**config.mk**
```make
export PLATFORM = ihp-sg13g2
export DESIGN_NAME = p1_shift_enc_seq
export DESIGN_NICKNAME = d
export VERILOG_FILES = /design/src/rtl/p1_shift_pkg.sv /design/src/rtl/p1_shift_pat.sv /design/src/rtl/p1_shift_enc_seq.sv
export SDC_FILE = /design/constraint.sdc
export NUM_CORES = 1
export LEC_CHECK = 0
export BUFFER_PORTS_ARGS = -buffer_cell sg13g2_buf_2
export CORE_AREA = 20 20 83 86
export DETAILED_ROUTE_END_ITERATION = 10
export DIE_AREA = 0 0 103 106
export GPL_TIMING_DRIVEN = 0
export PLACE_DENSITY = 0.67
export SYNTH_ARGS = -nofsm -noshare
export SYNTH_HDL_FRONTEND = slang
export SYNTH_HIERARCHICAL = 1
export SYNTH_SLANG_ARGS = --single-unit
```
**constraint.sdc**
```tcl
create_clock -name clk -period 1.2 [get_ports clk]
set_clock_uncertainty 0.15 [all_clocks]
set_input_delay 0.24 -clock clk [delete_from_list [all_inputs] [get_ports clk]]
set_output_delay 0.24 -clock clk [all_outputs]
set_load 0.005 [all_outputs]
```
**src/rtl/p1_shift_pkg.sv**
```systemverilog
// Shared definitions for the P1 shift decoders and encoder: mode encoding,
// encoder FSM states and the default base pattern.
package p1_shift_pkg;

   localparam logic [1:0] MODE_LLS = 2'b00;
   localparam logic [1:0] MODE_RLS = 2'b01;
   localparam logic [1:0] MODE_LAS = 2'b10;
   localparam logic [1:0] MODE_RAS = 2'b11;

   localparam logic [4:0] P1_PATTERN_DEF = 5'b10100;

   typedef enum logic [1:0] {
      ST_IDLE   = 2'd0,
      ST_SEARCH = 2'd1,
      ST_DONE   = 2'd2
   } state_e;

endpackage

```
**src/rtl/p1_shift_pat.sv**
```systemverilog
// Combinational P1 pattern generator: (mode, amt) -> shifted PATTERN.
// RAS sign-fills only when P1_SHIFT_ENC_SIGN_FILL_EN is defined; otherwise RAS equals RLS.
module p1_shift_pat
   import p1_shift_pkg::*;
#(
   parameter int                 WIDTH   = 5,
   parameter int                 AMT_W   = 3,
   parameter logic [WIDTH-1:0]   PATTERN = WIDTH'(P1_PATTERN_DEF)
) (
   input  logic [1:0]       mode_i,
   input  logic [AMT_W-1:0] amt_i,
   output logic [WIDTH-1:0] pat_o
);

`ifdef P1_SHIFT_ENC_SIGN_FILL_EN
   localparam logic signed [WIDTH-1:0] PAT_S = PATTERN;
`endif

   always_comb begin
      pat_o = PATTERN >> amt_i;
      case (mode_i)
         MODE_LLS, MODE_LAS: pat_o = PATTERN << amt_i;
         MODE_RLS:           pat_o = PATTERN >> amt_i;
         MODE_RAS: begin
`ifdef P1_SHIFT_ENC_SIGN_FILL_EN
            pat_o = PAT_S >>> amt_i;
`else
            // PATTERN is unsigned, so the arithmetic shift zero-fills like RLS.
            pat_o = PATTERN >> amt_i;
`endif
         end
         default:            pat_o = PATTERN >> amt_i;
      endcase
   end

endmodule

```
**src/rtl/p1_shift_enc_seq.sv**
```systemverilog
// Sequential P1 shift encoder: sweeps every shift amount, reports smallest match, hit, ambiguity.
// Optional RAS sign fill via P1_SHIFT_ENC_SIGN_FILL_EN (handled inside p1_shift_pat).
module p1_shift_enc_seq
   import p1_shift_pkg::*;
#(
   parameter int               WIDTH   = 5,
   parameter logic [WIDTH-1:0] PATTERN = WIDTH'(P1_PATTERN_DEF),
   parameter int               AMT_W   = 3
) (
   input  logic             clk,
   input  logic             rst,
   input  logic             in_valid,
   output logic             in_ready,
   input  logic [WIDTH-1:0] in_code,
   input  logic [1:0]       in_mode,
   output logic             out_valid,
   input  logic             out_ready,
   output logic [AMT_W-1:0] out_amt,
   output logic             out_hit,
   output logic             out_multi
);

   state_e             state_q, state_d;
   logic [AMT_W-1:0]   cnt_q, cnt_d;
   logic [WIDTH-1:0]   code_q, code_d;
   logic [1:0]         mode_q, mode_d;
   logic [AMT_W-1:0]   amt_q, amt_d;
   logic               hit_q, hit_d;
   logic               multi_q, multi_d;
   logic [WIDTH-1:0]   pat;
   logic               match;

   p1_shift_pat #(
      .WIDTH   (WIDTH),
      .AMT_W   (AMT_W),
      .PATTERN (PATTERN)
   ) u_pat (
      .mode_i (mode_q),
      .amt_i  (cnt_q),
      .pat_o  (pat)
   );

   assign match     = (pat == code_q);
   assign in_ready  = (state_q == ST_IDLE);
   assign out_valid = (state_q == ST_DONE);
   assign out_amt   = amt_q;
   assign out_hit   = hit_q;
   assign out_multi = multi_q;

   always_comb begin
      state_d = state_q;
      cnt_d   = cnt_q;
      code_d  = code_q;
      mode_d  = mode_q;
      amt_d   = amt_q;
      hit_d   = hit_q;
      multi_d = multi_q;
      case (state_q)
         ST_IDLE: begin
            if (in_valid) begin
               code_d  = in_code;
               mode_d  = in_mode;
               cnt_d   = '0;
               amt_d   = '0;
               hit_d   = 1'b0;
               multi_d = 1'b0;
               state_d = ST_SEARCH;
            end
         end
         ST_SEARCH: begin
            if (match) begin
               if (!hit_q) begin
                  amt_d = cnt_q;
                  hit_d = 1'b1;
               end else begin
                  multi_d = 1'b1;
               end
            end
            // No early exit: latency is fixed regardless of where the match lands.
            cnt_d = cnt_q + 1'b1;
            if (cnt_q == {AMT_W{1'b1}}) begin
               state_d = ST_DONE;
            end
         end
         ST_DONE: begin
            if (out_ready) begin
               state_d = ST_IDLE;
            end
         end
         default: state_d = ST_IDLE;
      endcase
   end

   always_ff @(posedge clk) begin
      if (rst) begin
         state_q <= ST_IDLE;
         cnt_q   <= '0;
         code_q  <= '0;
         mode_q  <= MODE_LLS;
         amt_q   <= '0;
         hit_q   <= 1'b0;
         multi_q <= 1'b0;
      end else begin
         state_q <= state_d;
         cnt_q   <= cnt_d;
         code_q  <= code_d;
         mode_q  <= mode_d;
         amt_q   <= amt_d;
         hit_q   <= hit_d;
         multi_q <= multi_d;
      end
   end

endmodule

```
==> results.yml, run 1 <==
floorplanning:
  tapCellCount: 0
  die-area_sq_mm: 0.01092
  pin_count: 18
  core_area_sq_mm: 0.003774
  rows: 16
  start_util: 0.4091
  die_h_microns: 106
  dieWidth_microns: 103
worst_setup_path:
  reg2reg_slack_ps: -160
  reg2reg_depth: 8
  cp-end-kind: "flop"
  arrival_ps: 1280
  startpoint: "cnt_q[0]$_SDFFE_PP0P_"
  path_max_fanout: 3
  reg2reg_to: "out_amt[2]$_SDFFE_PP0P_"
  cp-start-kind: "flop"
  cp-endpoint: "out_amt[2]$_SDFFE_PP0P_"
  rr_startpoint: "cnt_q[0]$_SDFFE_PP0P_"
  critPathRequiredTime_ps: 1120
  crit_type: "reg -> reg"
timing:
  report.final.slew_viol_count: 0
  slew_headroom: 0.9065
  min_period_ps: 1359
  setup_viol: 5
  worst_pin_slew_ps: 234.5
  fin_crit_sh: 1.132
  rsz0062_at_grt: "true"
  max_clock_freq_mhz: 736.1
  hold_slack_ps: 65.15
  fin_ws_ps: -158.6
  drv_fanout: 0
  hold_violations: 0
placed_design:
  hpwl_mm: 2.033
  port-buffer-count: 16
  dp_slack_ps: -320.1
  gp_congestion: 0.4777
  dpl_cell_area_sq_mm: 0.001836
  dp_cells: 129
pwr:
  internal_power_mw: 0.8848
  power.density_mw_per_mm2: 528.9
  ir_worst_vdd_uv: 4531
  swShare: 0.1692
  p_clk_frac: 0.210
  pwr-share-seq: 0.703
  comb_power_share: 0.088
  leakagePower_nw: 115.9
  switching_power_mw: 0.1802
logic_synthesis:
  synthCells: 94
  syn_area_per_cell_sq_um: 16.43
  synth-warning-count: 4
  synth_area_sq_mm: 0.001544
final_layout:
  final_cell_mix: "buf_2 (22), nand2_1 (16), tiehi (16)"
  layout-drive-gt1-share: 0.2431
  syn2layout_area_growth_pct: 30.43
  stdcell_count: 144
  fin_nets: 155
  final_common_cell: "buf_2"
  postLayoutCellArea_sq_mm: 0.002014
  n_antenna_cell: 0
routing:
  dr_total_vias: 723
  dr_wl_metal3_mm: 1.184
  routedWlPerCell_microns: 19.01
  drt_iter0_drc: 27
  drc: 0
  metal4_length_microns: 47
  ant_nets: 0
  wl_metal2_mm: 1.505
  wirelength_mm: 2.737
  via_per_inst: 5.021
  drt-pass1-iter-count: 4
clock_tree:
  cts_tree: "built"
  cts_hold_buf: 0
  clock_latency_ps: 190
  clock-sinks: 16
  cts_buffers: 5
  max-clock-path-buffers: 2
  htreeDepth: 2
  ctsRootBufferMaster: "buf_2"
  clk_pin_slew_worst_paths_ps: 50
global_routing:
  grt_max_degree: 9
  antenna_found_initial: 0
  overflow: 0
  grt_pass1_vias: 768
  grt_pass1_wl_mm: 4.600
  track_usage: 0.04065
status:
  violations: "negative setup slack"
  status: "finished, violations left"
run:
  drv_cap: 0
hold_path:
  hold_class: "in -> reg"
  holdPathStages: 3
==> metrics by stage <==
step	setup TNS [ps]	power (mW)	util
final	-527.2	1.065	0.5337
after global routing	-997.7	1.108	0.5337
after CTS	-372.4	1.074	0.5298
after detailed placement	-1146	0.8417	0.4865
after global placement	-520.1	0.8370	0.4788
after floorplan	-213.7	0.8130	-
==> worst max-delay path, stage by stage (launching register included) <==
cell and delay [ps]:
dfrbpq_2 200, buf_8 70, or2_1 130, a21oi_2 80
xor2_1 90, nor4_2 170, nand3b_1 130, buf_4 110
mux2_1 130
==> worst min-delay path by stage <==
stage / start / end / slack (ps)
floorplan: out_multi$_SDFFE_PP0P_ / out_multi$_SDFFE_PP0P_ / 120
global placement: out_multi$_SDFFE_PP0P_ / out_multi$_SDFFE_PP0P_ / 130
detailed placement: out_multi$_SDFFE_PP0P_ / out_multi$_SDFFE_PP0P_ / 140
CTS: in_code[3] / code_q[3]$_SDFFE_PP0P_ / 60
global route: in_code[3] / code_q[3]$_SDFFE_PP0P_ / 40
finish: in_mode[0] / mode_q[0]$_SDFFE_PP0P_ / 70
==> what timing repair did <==
| item | 4_1_cts | 5_1_grt |
|---|---|---|
| setup endpoints to repair | 5 | 5 |
| pin swaps | 6 | 3 |
| setup buffers | 7 | 3 |
| gates resized for setup | 12 | 0 |
==> sequential cells by signal (all words and copies together), names as in the netlist <==
register,cells
code_q,5
out_multi,1
out_amt,3
mode_q,1
state_q,2
cnt_q,3
out_hit,1
==> per-layer routing <==
| layer | track usage | part of all wire | up-vias |
|---|---|---|---|
| Metal1 | - | - | 409 |
| Metal2 | 0.1057 | 0.55 | 308 |
| Metal3 | 0.06320 | 0.43 | 6 |
| Metal4 | 0 | 0.017 | 0 |
| Metal5 | 0 | 0 | - |
==> power groups by stage <==
stage / Sequential (mW) / Clock (mW) / Combinational [mW]
after global placement: 0.762 / 0 / 0.0753
after CTS: 0.748 / 0.233 / 0.0927
final: 0.748 / 0.223 / 0.0933
after floorplan: 0.759 / 0 / 0.0544
after global routing: 0.748 / 0.255 / 0.105
after detailed placement: 0.758 / 0 / 0.0832
==> layout make-up <==
class / instances / area (sq um)
clock buffer: 7 / 59.88
fill: 235 / 1760
timing repair buffer: 28 / 281.2
buffer: 2 / 14.52
sequential: 16 / 789.3
multi-input combinational: 72 / 736.6
tie: 16 / 116.1
inverter: 3 / 16.33
No activity file was read; power rests on OpenSTA's default activity.
==> run 2, diff against run 1 <==
--- a/config.mk
+++ b/config.mk
@@ -10,7 +10,7 @@
 export DETAILED_ROUTE_END_ITERATION = 10
 export DIE_AREA = 0 0 103 106
 export GPL_TIMING_DRIVEN = 0
-export PLACE_DENSITY = 0.67
+export PLACE_DENSITY = 0.64
 export SYNTH_ARGS = -nofsm -noshare
 export SYNTH_HDL_FRONTEND = slang
 export SYNTH_HIERARCHICAL = 1
==> constraint.sdc (replaced) <==
create_clock -name clk -period 1.4 [get_ports clk]
set_clock_uncertainty 0.15 [all_clocks]
set_input_delay 0.28 -clock clk [delete_from_list [all_inputs] [get_ports clk]]
set_output_delay 0.28 -clock clk [all_outputs]
set_load 0.005 [all_outputs]
==> run 2 against run 1 <==
  * The flow now finishes without violations
  * Fmax increased by 0.73%
  * Critical path depth decreased by 1
  * Sequential power shrank 14%
==> results.yml, run 2 (synthesis results as in run 1) <==
clock_tree:
  cts_buffers: 5
  htreeDepth: 2
  clock-sinks: 16
  clock_latency_ps: 180
  cts_tree: "built"
  ctsRootBufferMaster: "buf_2"
  max-clock-path-buffers: 2
  clk_pin_slew_worst_paths_ps: 50
worst_setup_path:
  crit_type: "reg -> reg"
  reg2reg_to: "out_amt[0]$_SDFFE_PP0P_"
  reg2reg_slack_ps: 50
  reg2reg_depth: 7
  arrival_ps: 1260
  cp-start-kind: "flop"
  rr_startpoint: "cnt_q[0]$_SDFFE_PP0P_"
  critPathRequiredTime_ps: 1310
  cp-end-kind: "flop"
  path_max_fanout: 4
global_routing:
  overflow: 0
  grt_max_degree: 9
  grt_pass1_wl_mm: 4.125
  track_usage: 0.03641
  antenna_found_initial: 0
  grt_pass1_vias: 693
final_layout:
  fillCellCount: 227
  final_cell_mix: "buf_2 (22), nand2_1 (16), tiehi (16)"
  area.sequential_sq_um: 789.3
  multiInputGateArea_sq_um: 736.6
  n_antenna_cell: 0
  largest_reg_flops: 5
  syn2layout_area_growth_pct: 29.49
  postLayoutCellArea_sq_mm: 0.001999
  final_common_cell: "buf_2"
  layout-drive-gt1-share: 0.2292
  fin_nets: 157
  regMostFlops: "code_q"
  stdcell_count: 144
floorplanning:
  pin_count: 18
  die_h_microns: 106
  dieWidth_microns: 103
  start_util: 0.4091
  tapCellCount: 0
  die-area_sq_mm: 0.01092
  rows: 16
  core_area_sq_mm: 0.003774
pwr:
  switching_power_mw: 0.1411
  swShare: 0.1595
  internal_power_mw: 0.7433
  leakagePower_nw: 118.3
  pwr-share-seq: 0.727
  power_mw: 0.8844
  comb_power_share: 0.091
  power.density_mw_per_mm2: 442.3
  ir_worst_vdd_uv: 2978
  p_clk_frac: 0.183
placed_design:
  dp_slack_ps: -78.82
  port-buffer-count: 16
  hpwl_mm: 1.974
  gp_congestion: 0.4732
  dpl_cell_area_sq_mm: 0.001827
  dp_cells: 129
routing:
  wirelength_mm: 2.564
  drc: 0
  ant_nets: 0
  routedWlPerCell_microns: 17.81
  via_per_inst: 4.875
  dr_total_vias: 702
  drt-pass1-iter-count: 4
  drt_iter0_drc: 55
timing:
  worst_pin_slew_ps: 233.5
  drv_fanout: 0
  rsz0062_at_grt: "true"
  setup_viol: 0
  fin_ws_ps: 51.23
  slew_headroom: 0.9069
  fin_crit_sh: 0.9634
  max_clock_freq_mhz: 741.4
  report.final.slew_viol_count: 0
  min_period_ps: 1349
  hold_violations: 0
hold_path:
  hold_class: "in -> reg"
  holdPathStages: 3
  hold_end: "code_q[3]$_SDFFE_PP0P_"
  hold_start: "in_code[3]"
status:
  status: "completed"
run:
  drv_cap: 0
run 2: cell types whose count changed in the layout (fill, tap and decap cells not counted):
cell | before | now
buf_1 | 11 | 13
buf_4 | 2 | 0
run 2: per-stage QoR:
step	setup TNS, ps	hold slack (ps)	utilization
after floorplan	0	123.6	-
after CTS	0	107.6	0.5029
after detailed placement	-230.9	128.2	0.4841
final	0	118.3	0.5298
after global routing	-42.08	94.93	0.5298
after global placement	-178.7	128.3	0.4764
run 2: worst max-delay path by stage:
stage                                     start                 endpoint  slack [ps]  cells past startpoint
after floorplan           cnt_q[0]$_SDFFE_PP0P_  out_amt[0]$_SDFFE_PP0P_          50                      6
after global placement    cnt_q[0]$_SDFFE_PP0P_  out_amt[0]$_SDFFE_PP0P_         -60                      6
after detailed placement  cnt_q[2]$_SDFFE_PP0P_  out_amt[0]$_SDFFE_PP0P_         -80                      7
after CTS                 cnt_q[0]$_SDFFE_PP0P_  out_amt[0]$_SDFFE_PP0P_          10                      7
after global routing      cnt_q[2]$_SDFFE_PP0P_  out_amt[1]$_SDFFE_PP0P_         -20                      7
final                     cnt_q[0]$_SDFFE_PP0P_  out_amt[0]$_SDFFE_PP0P_          50                      7
run 2: area by class of cell:
class / instances / area share
plain buffers: 2 / 0.007260
clock buffers: 5 / 0.02269
inverters: 3 / 0.008167
multi-input cells: 72 / 0.3684
flip-flops and latches: 16 / 0.3947
tie cells: 16 / 0.05808
repair buffers: 30 / 0.1407
run 2: power by group through the flow:
| stage | Sequential, mW | Clock (mW) | Combinational [mW] |
|---|---|---|---|
| after floorplan | 0.649 | 0 | 0.0457 |
| after CTS | 0.641 | 0.168 | 0.0722 |
| after global routing | 0.642 | 0.190 | 0.0886 |
| final | 0.643 | 0.162 | 0.0802 |
| after detailed placement | 0.649 | 0 | 0.0702 |
| after global placement | 0.652 | 0 | 0.0643 |
run 2: repair_timing:
action,in CTS,in global routing
setup endpoints to repair,3,5
pin swaps,2,5
resized for setup,4,9
setup buffers,2,8
hold buffers,0,0
gates cloned,0,0
run 2: critical path, cell delays in order, from the launching register on:
cell and delay (ps):
dfrbpq_2 200, buf_8 80, or2_1 130, a21oi_2 80, xor2_1 90, nor4_2 150, nand3b_1 200, mux2_1 170
run 2: metal layers:
layer | vias up | GRT usage | wire length, microns
Metal1 | 413 | - | -
Metal2 | 283 | 0.09977 | 1532
Metal3 | 6 | 0.05300 | 1002
Metal4 | 0 | 0 | 28
Metal5 | - | 0 | 0
